--- src/rtl/riscv_pkg.sv ---
// Shared types and constants for the RV32I front end.
package riscv_pkg;
    localparam int XLEN = 32;
    localparam logic [XLEN-1:0] NOP_INSTR = 32'h0000_0013;

    typedef enum logic [1:0] {
        BOOT  = 2'd0,
        RUN   = 2'd1,
        FAULT = 2'd2
    } fetch_state_t;

    function automatic logic is_misaligned(input logic [XLEN-1:0] addr);
        return addr[1:0] != 2'b00;
    endfunction
endpackage

--- src/rtl/if_id_reg.sv ---
// IF/ID pipeline register: flush beats load, otherwise hold.
module if_id_reg #(
    parameter logic [31:0] NOP_INSTR = 32'h0000_0013
) (
    input  logic        clk,
    input  logic        reset,
    input  logic        i_load,
    input  logic        i_flush,
    input  logic [31:0] i_pc,
    input  logic [31:0] i_instr,
    output logic        o_valid,
    output logic [31:0] o_pc,
    output logic [31:0] o_pc_plus4,
    output logic [31:0] o_instr
);
    logic        r_valid;
    logic [31:0] r_pc;
    logic [31:0] r_pc_plus4;
    logic [31:0] r_instr;

    always_ff @(posedge clk or posedge reset) begin
        if (reset) begin
            r_valid    <= 1'b0;
            r_pc       <= 32'd0;
            r_pc_plus4 <= 32'd0;
            r_instr    <= NOP_INSTR;
        end else if (i_flush) begin
            // Address fields keep their last value; only validity and the word are scrubbed.
            r_valid <= 1'b0;
            r_instr <= NOP_INSTR;
        end else if (i_load) begin
            r_valid    <= 1'b1;
            r_pc       <= i_pc;
            r_pc_plus4 <= i_pc + 32'd4;
            r_instr    <= i_instr;
        end
    end

    assign o_valid    = r_valid;
    assign o_pc       = r_pc;
    assign o_pc_plus4 = r_pc_plus4;
    assign o_instr    = r_instr;
endmodule

--- src/rtl/fetch_unit.sv ---
// Instruction fetch: PC, boot/run/fault sequencing, delivery counter and IF/ID capture.
module fetch_unit #(
    parameter logic [31:0] RESET_PC  = 32'h0000_0000,
    parameter logic [31:0] NOP_INSTR = 32'h0000_0013
) (
    input  logic        clk,
    input  logic        reset,
    output logic [31:0] imem_addr,
    input  logic [31:0] imem_data,
    input  logic        stall,
    input  logic        redirect_en,
    input  logic [31:0] redirect_pc,
    output logic        id_valid,
    output logic [31:0] id_pc,
    output logic [31:0] id_pc_plus4,
    output logic [31:0] id_instr,
    output logic        fault,
    output logic [31:0] fault_pc,
    output logic [31:0] fetch_count
);
    import riscv_pkg::*;

    fetch_state_t    r_state;
    fetch_state_t    w_state_next;
    logic [XLEN-1:0] r_pc;
    logic [XLEN-1:0] w_pc_next;
    logic            r_fault;
    logic [XLEN-1:0] r_fault_pc;
    logic [XLEN-1:0] r_fetch_count;
    logic            w_load;
    logic            w_flush;
    logic            w_fault_set;

    always_comb begin
        w_state_next = r_state;
        w_pc_next    = r_pc;
        w_load       = 1'b0;
        w_flush      = 1'b0;
        w_fault_set  = 1'b0;
        case (r_state)
            BOOT: w_state_next = RUN;
            RUN: begin
                if (redirect_en && is_misaligned(redirect_pc)) begin
                    w_state_next = FAULT;
                    w_flush      = 1'b1;
                    w_fault_set  = 1'b1;
                end else if (redirect_en) begin
                    w_pc_next = redirect_pc;
                    w_flush   = 1'b1;
                end else if (!stall) begin
                    w_load    = 1'b1;
                    w_pc_next = r_pc + 32'd4;
                end
            end
            FAULT: w_state_next = FAULT;
            default: w_state_next = BOOT;
        endcase
    end

    always_ff @(posedge clk or posedge reset) begin
        if (reset) begin
            r_state       <= BOOT;
            r_pc          <= RESET_PC;
            r_fault       <= 1'b0;
            r_fault_pc    <= '0;
            r_fetch_count <= '0;
        end else begin
            r_state <= w_state_next;
            r_pc    <= w_pc_next;
            if (w_fault_set) begin
                r_fault    <= 1'b1;
                r_fault_pc <= redirect_pc;
            end
            if (w_load) begin
                r_fetch_count <= r_fetch_count + 32'd1;
            end
        end
    end

    if_id_reg #(
        .NOP_INSTR(NOP_INSTR)
    ) u_if_id (
        .clk       (clk),
        .reset     (reset),
        .i_load    (w_load),
        .i_flush   (w_flush),
        .i_pc      (r_pc),
        .i_instr   (imem_data),
        .o_valid   (id_valid),
        .o_pc      (id_pc),
        .o_pc_plus4(id_pc_plus4),
        .o_instr   (id_instr)
    );

    assign imem_addr   = r_pc;
    assign fault       = r_fault;
    assign fault_pc    = r_fault_pc;
    assign fetch_count = r_fetch_count;
endmodule
--- config.mk ---
export PLATFORM = asap7
export DESIGN_NAME = fetch_unit
export DESIGN_NICKNAME = d
export VERILOG_FILES = /design/src/rtl/riscv_pkg.sv /design/src/rtl/if_id_reg.sv /design/src/rtl/fetch_unit.sv
export SDC_FILE = /design/constraint.sdc
export NUM_CORES = 1
export LEC_CHECK = 0
export BUFFER_PORTS_ARGS = -buffer_cell BUFx3_ASAP7_75t_R
export CELL_PAD_IN_SITES_DETAIL_PLACEMENT = 0
export CELL_PAD_IN_SITES_GLOBAL_PLACEMENT = 1
export CORE_MARGIN = 3
export CORE_UTILIZATION = 44
export CORNER = BC
export CTS_BUF_LIST = BUFx16f_ASAP7_75t_R
export CTS_CLUSTER_DIAMETER = 5
export DETAILED_ROUTE_END_ITERATION = 6
export GPL_TIMING_DRIVEN = 0
export PLACE_DENSITY = 0.87
export REMOVE_ABC_BUFFERS = 1
export SYNTH_ARGS = -nofsm -noshare
export SYNTH_HDL_FRONTEND = slang
export SYNTH_HIERARCHICAL = 1
export SYNTH_MINIMUM_KEEP_SIZE = 0
export SYNTH_SLANG_ARGS = --single-unit
--- constraint.sdc ---
# times in ps, capacitances in fF
create_clock -name clk -period 305 [get_ports clk]
set_input_delay 30.5 -clock clk [delete_from_list [all_inputs] [get_ports clk]]
set_output_delay 30.5 -clock clk [all_outputs]
set_load 0.5 [all_outputs]
Word-level counts from Yosys, hierarchy flattened
Index checks and enable logic that the tools add are counted.
Storage, ports and cells
  register bits: 196
  input port bits: 68
  word-level logic and storage cells: 40
Operators by class
  add/subtract/negate cells: 2
  muxes and demuxes: 17
  eq/ne operators: 4
  bitwise gates (word level): 2
  reductions and logical operators: 6
Operator list (number)
  two-way mux 32 bit: 4
  adder 32 x 1 -> 32 bit (second input constant): 1
  adder 32 x 3 -> 32 bit (second input constant): 1
  two-way mux 1 bit: 11
  case mux 2 bit (3 select lines): 1
  nonzero test 2 bit: 2
  AND reduction 3 bit: 1
  equality test 2 x 1 -> 1 bit (second input constant): 1
  equality test 2 bit (second input constant): 1
  zero test 2 bit: 1
  two-way mux 2 bit: 1
  inequality test 2 x 1 -> 1 bit (second input constant): 1
  inequality test 2 bit (second input constant): 1
  NOT 1 bit: 2
  AND reduction 2 bit: 1
  logical AND 1 bit: 1

Depth between registers and ports, before layout
Gate-level depths: netlist (run 1).
  depth in word-level cells: 6
  depth in mapped cells: 10
  depth with buffers taken out: 6

Hierarchy
Netlist (run 1), hierarchy kept.
By module, submodules not included
  fetch_unit: times used 1, area an instance 78.951 µm², seq. area each 37.529 µm², cells each 563
  if_id_reg: times used 1, area an instance 70.188 µm², seq. area each 36.013 µm², cells each 483

Worst setup path before layout (run 1)
OpenSTA, ideal clock, no wires.
  path type: register -> register
  start: register r_state[0]
  end: register u_if_id.r_pc_plus4[22] (netlist: u_if_id/o_pc_plus4[22])
  clock period less this slack: 267.9 ps
  buffers on the path: 5
  path slack: 37.1 ps
  cell stages (with the launch flop): 11
  arrival: 253.2 ps
  cell sequence: DFFASRHQNx1 -> INVx1 -> AND3x1 -> BUFx2 -> BUFx2 -> BUFx2 -> INVx1 -> BUFx2 -> NAND2x1 -> BUFx2 -> OA21x2
On the way
  word-level cells in the longest chain between the ends: 4
  elaborated cells on any way between the ends: 5
  classes of those cells: eq/ne (1); mux (2); bitwise (1); reduce/logical (1)
Ends and longest elaborated chain
  start, declared: line fetch_unit.sv:23  | fetch_state_t r_state;
  start signal, assigned: line fetch_unit.sv:68  | r_state <= w_state_next;
  equality test 2 x 1 -> 1 bit: line fetch_unit.sv:40  | case (r_state)
  two-way mux 1 bit: line fetch_unit.sv:40
  net w_flush: line fetch_unit.sv:31  | logic w_flush;
  NOT 1 bit (no source line)
  AND reduction 2 bit (no source line)
  end signal, assigned: line if_id_reg.sv:34  | r_pc_plus4 <= i_pc + 32'd4;
  end, declared: line if_id_reg.sv:18  | logic [31:0] r_pc_plus4;
The timed path passes the listed nets, and every way through them passes these cells.
A chain may end at the register's enable or synchronous reset.

Worst setup path in the final report (run 1)
  start: register r_state[0]
  end: register u_if_id.r_pc_plus4[30] (netlist: u_if_id/o_pc_plus4[30])
On the way
  word-level cells in the longest chain between the ends: 4
  elaborated cells on any way between the ends: 5
  classes of those cells: eq/ne (1); mux (2); bitwise (1); reduce/logical (1)
Ends and longest elaborated chain (line)
  equality test 2 x 1 -> 1 bit *: fetch_unit.sv:40
  two-way mux 1 bit: fetch_unit.sv:40
  NOT 1 bit (no source line)
  AND reduction 2 bit (no source line) *
Mark *: on every way between the ends. The rest lies on a longest branch, timed or not.

==> impl_metrics.env, run 1 <==
export IMPL_status="complete, no violations"
export IMPL_first_pass_iters=4
export IMPL_grt_pass1_wl_mm=6.18
export IMPL_area_growth_pct=30.0
export IMPL_finalWirelength_mm=4.23
export IMPL_worst_slew_pin_slew_ps=226
export IMPL_cts_buffers_inserted=17
export IMPL_seq_area_frac_synth=0.493
export IMPL_setup_slack_ps=2.05
export IMPL_layout_common_cells="261 x BUFx3, 205 x INVx1, 194 x DFFASRHQNx1, 194 x TIEHIx1, 101 x OA21x2"
export IMPL_ys_async_sr_fraction=1.00
export IMPL_post_route_cells_drive_above_1_share=0.385
export IMPL_worst_ep_required_time_ps=336
export IMPL_io_buffer_count=261
export IMPL_core_um2=332
export IMPL_clk_path_buf_depth=2
export IMPL_crit_path_start_kind="flip-flop"
export IMPL_core_rowCount=67
export IMPL_clock_sinks=194
export IMPL_nets=1593
export IMPL_ys_ff_latch=194
export IMPL_routed_via_density=6.92
export IMPL_vdd_drop_max_mv=6.43
export IMPL_ios=262
export IMPL_die_y_um=24.4
export IMPL_wire_per_inst_um=2.53
export IMPL_cts_tree="built"
export IMPL_layout_min_cycle_time_ps=303
export IMPL_yosys_most_used_dff="DFFASRHQNx1"
export IMPL_syn_area_per_cell_um2=0.143
export IMPL_route_vias_total=11600
export IMPL_path_clk_slew_ps=12
export IMPL_clock_skew_ps=8.01
export IMPL_period_share=0.993
export IMPL_pwr_share_comb=0.087
export IMPL_fill_cells=1758
export IMPL_dieArea_um2=596
export IMPL_layout_commonest_cell="BUFx3"
export IMPL_hp_class="input pin to flip-flop"
export IMPL_final_core_util=0.584
export IMPL_switching_share=0.292
export IMPL_p_clk_frac=0.544
export IMPL_netlist_instances=1046
export IMPL_wl_m3_mm=1.93
export IMPL_start_util=0.449
export IMPL_place_congestion=0.566
export IMPL_rsz0062_at_grt="true"
export IMPL_p_leak_nw=121
export IMPL_setup_viol=0
export IMPL_ys_warnings_count=33
export IMPL_crit_type="flip-flop to flip-flop"
export IMPL_switchingPower_uw=518
export IMPL_final_max_slew_viol_count=0
export IMPL_sequentialPowerShare=0.369
export IMPL_grt_max_degree=50
export IMPL_clk_latency_ps=51
export IMPL_die_w_um=24.4
export IMPL_cp_arrival_ps=334
export IMPL_drc=0
export IMPL_postCtsSetupBuffers=0
export IMPL_slew_headroom=0.293
export IMPL_hold_slack_ps=5.21
export IMPL_synth_area_um2=149
export IMPL_hold_viol_final=0
export IMPL_endpoint_kind="flip-flop"
export IMPL_grt_overflow=0
export IMPL_m4_length_um=563
export IMPL_internal_power_mw=1.26
export IMPL_ant_nets=0
export IMPL_cts_root_buf="BUFx16f"
export IMPL_grt_usage=0.0831
export IMPL_post_dp_hpwl_mm=3.20
export IMPL_cap_violations=0
export IMPL_htree_levels=4
export IMPL_synth_cell_types=35
export IMPL_fmax_ghz=3.30
export IMPL_pre_cts_ws_ps=-167
export IMPL_crit_path_max_fanout=49
export IMPL_powerDensity_nw_per_um2=9160
export IMPL_p_total_mw=1.78
export IMPL_wl_m2_mm=1.54
export IMPL_antennaDiodeCount=0
export IMPL_drt_iter0_drc=246
export IMPL_grt_pass1_vias=10300
[kinds of logic (layout without fill, tap and decap cells)]
logic type	count (synthesis)	after routing	share of synthesized area
xor+xnor	48	48	0.0522
compound gates	267	267	0.191
other cells	2	194	0.000587
simple gates	262	264	0.169
flops	194	194	0.493
buf+inv	273	571	0.0940
[worst max-delay path, stage by stage (launching register included)]
cell and delay, ps:
DFFASRHQNx1 51, INVx1 22, AND3x4 38, BUFx16f 25
INVx6 30, AND2x6 41, AND5x2 32, AOI221x1 10
[power groups by stage]
stage,clock network (mW),registers [mW],logic (mW)
global route,1.00,0.655,0.163
CTS,0.975,0.656,0.154
detailed placement,0,0.670,0.136
finish,0.966,0.656,0.155
floorplan,0,0.673,0.0726
global placement,0,0.675,0.127
[through the flow]
step	instance area, µm²	TNS [ps]	std cells
after detailed placement	182	-10356	1575
final	194	0	1672
after CTS	194	0	1672
after global routing	194	-2.58	1672
after floorplan	153	-15322	1173
after global placement	179	-33528	1568
[final timing paths]
check | start | end | slack (ps) | cells past startpoint
min | redirect_pc[5] | imem_addr[5]$_DFFE_PP0P_ | 5 | 4
max reg2reg | r_state[0]$_DFFE_PP0P_ | u_if_id/o_pc_plus4[30]$_DFFE_PP0P_ | 2 | 7
min reg2reg | u_if_id/o_pc_plus4[6]$_DFFE_PP0P_ | u_if_id/o_pc_plus4[6]$_DFFE_PP0P_ | 38 | 1
max in group asynchronous | reset | imem_addr[8]$_DFFE_PP0P_ | 217 | 4
max | r_state[0]$_DFFE_PP0P_ | u_if_id/o_pc_plus4[30]$_DFFE_PP0P_ | 2 | 7
min in group asynchronous | reset | u_if_id/o_pc[0]$_DFFE_PP0P_ | 8 | 3
[final cells by class]
type                    count  area, µm²  share of cell area
clock buffers              17       5.45              0.0281
well taps                 134       3.91              0.0202
tie cells                 194       8.49              0.0438
flip-flops and latches    194       73.5               0.379
inverters                 208       9.21              0.0475
clock inverters            15       1.53             0.00790
multi-input cells         579       62.1               0.320
repair buffers            331       29.7               0.153
[repair_timing]
action	in CTS	in global routing
hold buffers	63	0
endpoints found under the hold margin	87	0
gates resized for setup	9	3
pin swaps	1	0
endpoints found under the setup margin	92	84
gates cloned	2	0
[registers in the layout, indices dropped and copies added, names as in the netlist]
| signal | cells |
|---|---|
| imem_addr | 32 |
| fault | 1 |
| fetch_count | 32 |
| fault_pc | 32 |
| u_if_id/o_pc_plus4 | 30 |
| u_if_id/o_valid | 1 |
| u_if_id/o_pc | 32 |
| u_if_id/o_instr | 32 |
| r_state | 2 |
[cell usage after synthesis, drive strengths merged (6+ instances only)]
master | n | share of area
AND3 | 23 | 0.014
OR5 | 14 | 0.011
DFFASRHQN | 194 | 0.49
AOI21 | 18 | 0.014
OA21 | 101 | 0.069
XOR2 | 13 | 0.014
AND5 | 6 | 0.0082
OAI22 | 7 | 0.0068
OR2 | 13 | 0.0076
OR4 | 26 | 0.018
XNOR2 | 35 | 0.038
AO21 | 67 | 0.039
INV | 208 | 0.061
OAI21 | 15 | 0.012
OR3 | 67 | 0.039
OA211 | 36 | 0.028
AND2 | 21 | 0.012
BUF | 65 | 0.033
NAND2 | 47 | 0.028
AO32 | 7 | 0.0055
AND4 | 21 | 0.015
NOR2 | 20 | 0.012
[layer usage]
metal | part of all wire | vias up | track usage
M1 | - | 4221 | -
M2 | 0.36 | 6464 | 0.184
M3 | 0.46 | 739 | 0.158
M4 | 0.13 | 140 | 0.0401
M5 | 0.047 | 0 | 0.0264
M6 | 0 | 0 | 0
M7 | 0 | - | 0
Note: power is estimated with default switching activity, not from simulation.
==> inputs of run 2 (changes only) <==
CORE_UTILIZATION = 47   (was 44)
PLACE_DENSITY = 0.92   (was 0.87)
clock period = 360 ps   (was 305 ps; I/O delays follow)
==> run 2 against run 1 <==
  * Combinational power decreased by 21%
  * Core utilization increased by 2.9 points
  * Register-to-register slack improved by 6 ps
  * First-iteration DRC count increased by 25%
  * Setup slack improved by 5.8 ps
  * Final cell count decreased by 2.3%
  * Clock skew decreased by 1.4 ps
  * Die area decreased by 4.8%
  * Hold slack got worse by 0.96 ps
  * Fmax decreased by 14%
  * Largest power group unchanged
==> impl_metrics.env, run 2 (same netlist as run 1, synthesis figures left out) <==
export IMPL_grt_max_degree=55
export IMPL_drc=0
export IMPL_clock_skew_ps=6.59
export IMPL_first_pass_iters=4
export IMPL_fill_cells=1651
export IMPL_worst_slew_pin_slew_ps=226
export IMPL_worstRegToRegCells=7
export IMPL_cp_depth=7
export IMPL_grt_pass1_vias=10300
export IMPL_place_congestion=0.577
export IMPL_core_um2=312
export IMPL_htree_levels=4
export IMPL_hold_slack_ps=4.24
export IMPL_period_share=0.978
export IMPL_grt_pass1_wl_mm=6.14
export IMPL_cap_violations=0
export IMPL_route_vias_total=11500
export IMPL_grt_usage=0.0860
export IMPL_setup_viol=0
export IMPL_fmax_ghz=2.84
export IMPL_whs_path_depth=2
export IMPL_io_buffer_count=261
export IMPL_layout_commonest_cell="BUFx3"
export IMPL_vdd_drop_max_mv=5.38
export IMPL_dieArea_um2=567
export IMPL_layout_common_cells="261 x BUFx3, 209 x INVx1, 194 x DFFASRHQNx1, 194 x TIEHIx1, 101 x OA21x2"
export IMPL_crit_type="flip-flop to flip-flop"
export IMPL_p_total_mw=1.48
export IMPL_layout_min_cycle_time_ps=352
export IMPL_endpoint_kind="flip-flop"
export IMPL_nets=1559
export IMPL_cts_tree="built"
export IMPL_rsz0062_at_grt="false"
export IMPL_postCtsSetupBuffers=0
export IMPL_hold_path_end="fault_pc[27]$_DFFE_PP0P_"
export IMPL_wire_per_inst_um=2.55
export IMPL_path_cells="INVx1 > AND3x4 > BUFx16f > INVx3 > AND2x4 > NAND2x1 > OA21x2"
export IMPL_slowest_stage="DFFASRHQNx1"
export IMPL_powerDensity_nw_per_um2=7760
export IMPL_post_route_cells_drive_above_1_share=0.368
export IMPL_drt_iter0_drc=308
export IMPL_antennaDiodeCount=0
export IMPL_hold_viol_final=0
export IMPL_crit_path_start_kind="flip-flop"
export IMPL_routed_via_density=7.03
export IMPL_hold_start="redirect_pc[27]"
export IMPL_rrSetupSlack_ps=8
export IMPL_cp_arrival_ps=384
export IMPL_finalWirelength_mm=4.16
export IMPL_critPathBufInv=3
export IMPL_slew_headroom=0.295
export IMPL_cts_root_buf="BUFx16f"
export IMPL_final_max_slew_viol_count=0
export IMPL_core_rowCount=65
export IMPL_p_leak_nw=119
export IMPL_path_clk_slew_ps=10
export IMPL_clk_latency_ps=50
export IMPL_hp_class="input pin to flip-flop"
export IMPL_ios=262
export IMPL_grt_overflow=0
export IMPL_die_y_um=23.8
export IMPL_cts_buffers_inserted=17
export IMPL_clock_sinks=194
export IMPL_rr_endpoint="u_if_id/o_pc_plus4[2]$_DFFE_PP0P_"
export IMPL_cp_top_family="simple AND/OR/NAND/NOR gates"
export IMPL_clk_path_buf_depth=2
export IMPL_area_growth_pct=28.0
export IMPL_crit_path_max_fanout=54
export IMPL_r2r_start="r_state[0]$_DFFE_PP0P_"
export IMPL_worst_ep_required_time_ps=391
export IMPL_ant_nets=0
export IMPL_cpPeakStageDelay_ps=51
export IMPL_status="complete, no violations"
export IMPL_start_util=0.478
export IMPL_die_w_um=23.8
export IMPL_post_dp_hpwl_mm=3.18
[run 2: power by group]
group          leakage (nW)  internal [mW]  switching (mW)
Clock                  6.36          0.453           0.350
Sequential             21.6          0.549         0.00678
Combinational          91.1         0.0540          0.0692
[run 2: how the worst max path moves through the flow]
stage / startpoint / end / slack [ps]
4_1_cts: r_state[0]$_DFFE_PP0P_ / u_if_id/o_pc_plus4[7]$_DFFE_PP0P_ / 2
3_3_place_gp: redirect_en / u_if_id/o_pc_plus4[30]$_DFFE_PP0P_ / -319
3_5_place_dp: redirect_en / u_if_id/o_pc_plus4[30]$_DFFE_PP0P_ / -106
5_1_grt: r_state[0]$_DFFE_PP0P_ / u_if_id/o_pc_plus4[7]$_DFFE_PP0P_ / 0.4
2_1_floorplan: r_state[0]$_DFFE_PP0P_ / u_if_id/o_pc_plus4[30]$_DFFE_PP0P_ / -139
6_report: r_state[0]$_DFFE_PP0P_ / u_if_id/o_pc_plus4[2]$_DFFE_PP0P_ / 8
[run 2: through the flow]
stage               setup slack, ps  setup TNS [ps]  cells   util  cell area, µm²
floorplan                      -139           -8652   1173      -             153
global placement               -319          -27891   1564  0.575             179
detailed placement             -106           -5707   1571  0.582             182
CTS                            1.52               0   1634  0.612             191
global route                  0.406               0   1634  0.612             191
finish                         7.87               0   1634  0.612             191
[run 2: per-layer routing]
layer / track usage / routed length [µm]
M2: 0.194 / 1550
M3: 0.164 / 1890
M4: 0.0381 / 529
M5: 0.0248 / 194
M6: 0 / 0
M7: 0 / 0
[run 2: worst reg2reg max path, delay by kind of cell (launching register included)]
kind | cells | stage delay, ps
AND/OR/NAND/NOR | 3 | 167
buffers and inverters | 3 | 99
flip-flops | 1 | 51
AO/OA/AOI/OAI | 1 | 19
[run 2: final cells by class]
class	instances	area, µm²	area share
Tie cell	194	8.49	0.0445
Clock buffer	17	5.45	0.0286
Sequential cell	194	73.5	0.385
Clock inverter	15	1.37	0.00718
Multi-Input combinational cell	577	61.7	0.323
Tap cell	130	3.79	0.0199
Timing Repair Buffer	299	27.3	0.143
Inverter	208	9.19	0.0481
[run 2: repair_timing]
action	in CTS	in global routing
hold buffers	31	0
endpoints found under the hold margin	33	0
gates resized for setup	4	3
endpoints found under the setup margin	70	49
==> inputs of run 3 (changes only) <==
CORE_UTILIZATION = 40   (was 47)
PLACE_DENSITY = 0.84   (was 0.92)
clock period = 320 ps   (was 360 ps; I/O delays follow)
==> run 3 against run 2 <==
  * Total power rose by 12%
  * Core utilization fell by 8.0 points
  * Via count rose by 0.96%
  * First-iteration DRC count fell by 18%
  * Largest cell class unchanged
  * Clock skew fell by 1.6 ps
==> impl_metrics.env, run 3 (same netlist as run 1, synthesis figures left out) <==
export IMPL_grt_overflow=0
export IMPL_rrSetupSlack_ps=20
export IMPL_post_dp_hpwl_mm=3.25
export IMPL_whs_path_depth=3
export IMPL_m4_length_um=487
export IMPL_crit_path_max_fanout=44
export IMPL_slew_headroom=0.315
export IMPL_nets=1593
export IMPL_fmax_ghz=3.29
export IMPL_hp_class="input pin to flip-flop"
export IMPL_setup_viol=0
export IMPL_finalNonFillerCells=1678
export IMPL_worstRegToRegCells=7
export IMPL_die_y_um=25.3
export IMPL_wire_per_inst_um=2.56
export IMPL_cts_buffers_inserted=17
export IMPL_ios=262
export IMPL_io_buffer_count=261
export IMPL_rr_endpoint="u_if_id/o_pc_plus4[2]$_DFFE_PP0P_"
export IMPL_final_max_slew_viol_count=0
export IMPL_layout_commonest_cell="BUFx3"
export IMPL_crit_path_start_kind="input pin"
export IMPL_endpoint_kind="flip-flop"
export IMPL_dp_cells=1582
export IMPL_crit_type="input pin to flip-flop"
export IMPL_pwr_share_comb=0.090
export IMPL_htree_levels=4
export IMPL_layout_common_cells="261 x BUFx3, 209 x INVx1, 194 x DFFASRHQNx1, 194 x TIEHIx1, 101 x OA21x2"
export IMPL_worst_slew_pin_slew_ps=219
export IMPL_grt_pass1_wl_mm=6.29
export IMPL_r2r_start="r_state[0]$_DFFE_PP0P_"
export IMPL_cts_root_buf="BUFx16f"
export IMPL_core_um2=364
export IMPL_status="complete, no violations"
export IMPL_grt_pass1_vias=10300
export IMPL_cts_tree="built"
export IMPL_clock_skew_ps=4.96
export IMPL_p_clk_frac=0.533
export IMPL_clk_latency_ps=48
export IMPL_switchingPower_uw=468
export IMPL_worst_ep_required_time_ps=352
export IMPL_wl_m3_mm=1.96
export IMPL_cap_violations=0
export IMPL_area_growth_pct=29.9
export IMPL_clk_path_buf_depth=2
export IMPL_drc=0
export IMPL_rsz0062_at_grt="false"
export IMPL_cpPeakStageDelay_ps=113
export IMPL_post_route_cells_drive_above_1_share=0.382
export IMPL_start_util=0.409
export IMPL_grt_max_degree=55
export IMPL_path_cells="BUFx3 > INVx1 > OR4x1 > NAND2x1 > AO21x1 > OA211x2"
export IMPL_switching_share=0.282
export IMPL_critPathBufInv=2
export IMPL_slowest_stage="INVx1"
export IMPL_cp_arrival_ps=336
export IMPL_route_vias_total=11600
export IMPL_wl_m2_mm=1.62
export IMPL_postCtsSetupBuffers=0
export IMPL_layout_min_cycle_time_ps=304
export IMPL_p_leak_nw=121
export IMPL_first_pass_iters=4
export IMPL_sequentialPowerShare=0.377
export IMPL_antennaDiodeCount=0
export IMPL_hold_path_end="fault_pc[20]$_DFFE_PP0P_"
export IMPL_clock_sinks=194
export IMPL_grt_usage=0.0782
export IMPL_dieArea_um2=641
export IMPL_powerDensity_nw_per_um2=8560
export IMPL_die_w_um=25.3
export IMPL_final_core_util=0.532
export IMPL_hold_slack_ps=8.77
export IMPL_routed_via_density=6.91
export IMPL_path_clk_slew_ps=13
export IMPL_finalWirelength_mm=4.29
export IMPL_vdd_drop_max_mv=5.77
export IMPL_period_share=0.951
export IMPL_drt_iter0_drc=253
export IMPL_internal_power_mw=1.19
export IMPL_hold_start="redirect_pc[20]"
export IMPL_hold_viol_final=0
export IMPL_core_rowCount=70
export IMPL_cp_top_family="buffers and inverters"
export IMPL_ant_nets=0
export IMPL_place_congestion=0.561
==> run 3: cell types whose count changed in the layout (fill, tap and decap cells not counted), sizes merged <==
cell,delta
AND2,+1
BUF,+33
CKINVDC,-1
INV,+1
==> run 3: final cells by class <==
cell class	instances	area, µm²
multi-input combinational	578	62.0
tie	194	8.49
clock inverter	15	0.977
clock buffer	17	5.45
sequential	194	73.5
inverter	208	9.21
timing repair buffer	332	30.0
fill	1898	171
tap	140	4.08
==> run 3: metal layers <==
layer  GRT usage  vias to the layer above
M4        0.0373                      162
M7             0                        -
M2         0.172                     6484
M1             -                     4219
M5        0.0281                        4
M3         0.147                      734
M6             0                        0
==> run 3: power by group through the flow <==
stage,Combinational [mW],Sequential (mW),Clock [mW]
after detailed placement,0.131,0.639,0
after global placement,0.122,0.644,0
after global routing,0.158,0.625,0.918
final,0.149,0.625,0.883
after floorplan,0.0692,0.641,0
after CTS,0.149,0.626,0.893
==> run 3: how the worst max path moves through the flow <==
stage                                         end  cells past startpoint                   start  slack [ps]
6_report                imem_addr[27]$_DFFE_PP0P_                      6             redirect_en          16
5_1_grt        u_if_id/o_pc_plus4[30]$_DFFE_PP0P_                      7  r_state[0]$_DFFE_PP0P_           8
4_1_cts         u_if_id/o_pc_plus4[7]$_DFFE_PP0P_                      7  r_state[0]$_DFFE_PP0P_           3
3_5_place_dp   u_if_id/o_pc_plus4[30]$_DFFE_PP0P_                      7             redirect_en        -147
3_3_place_gp   u_if_id/o_pc_plus4[30]$_DFFE_PP0P_                      6             redirect_en        -357
2_1_floorplan  u_if_id/o_pc_plus4[30]$_DFFE_PP0P_                      6  r_state[0]$_DFFE_PP0P_        -179
==> run 3: stage by stage <==
step / power [mW] / area (µm²) / setup TNS, ps / setup WS [ps]
final: 1.66 / 194 / 0 / 15.7
after global routing: 1.70 / 194 / 0 / 7.63
after detailed placement: 0.770 / 182 / -8779 / -147
after global placement: 0.766 / 180 / -32418 / -357
after floorplan: 0.711 / 153 / -13477 / -179
after CTS: 1.67 / 193 / 0 / 2.91
==> run 3: worst register-to-register path, stage delays in order (launching register included) <==
cell         delay [ps]
DFFASRHQNx1          51
INVx1                24
AND3x4               41
BUFx16f              28
INVx6                40
AND2x6               47
NAND2x1              36
OA21x2               18
==> run 3: timing repair <==
item,4_1_cts,5_1_grt
hold buffers,63,0
setup endpoints to repair,91,62
cloned,0,1
resized for setup,7,5
hold endpoints to repair,87,0
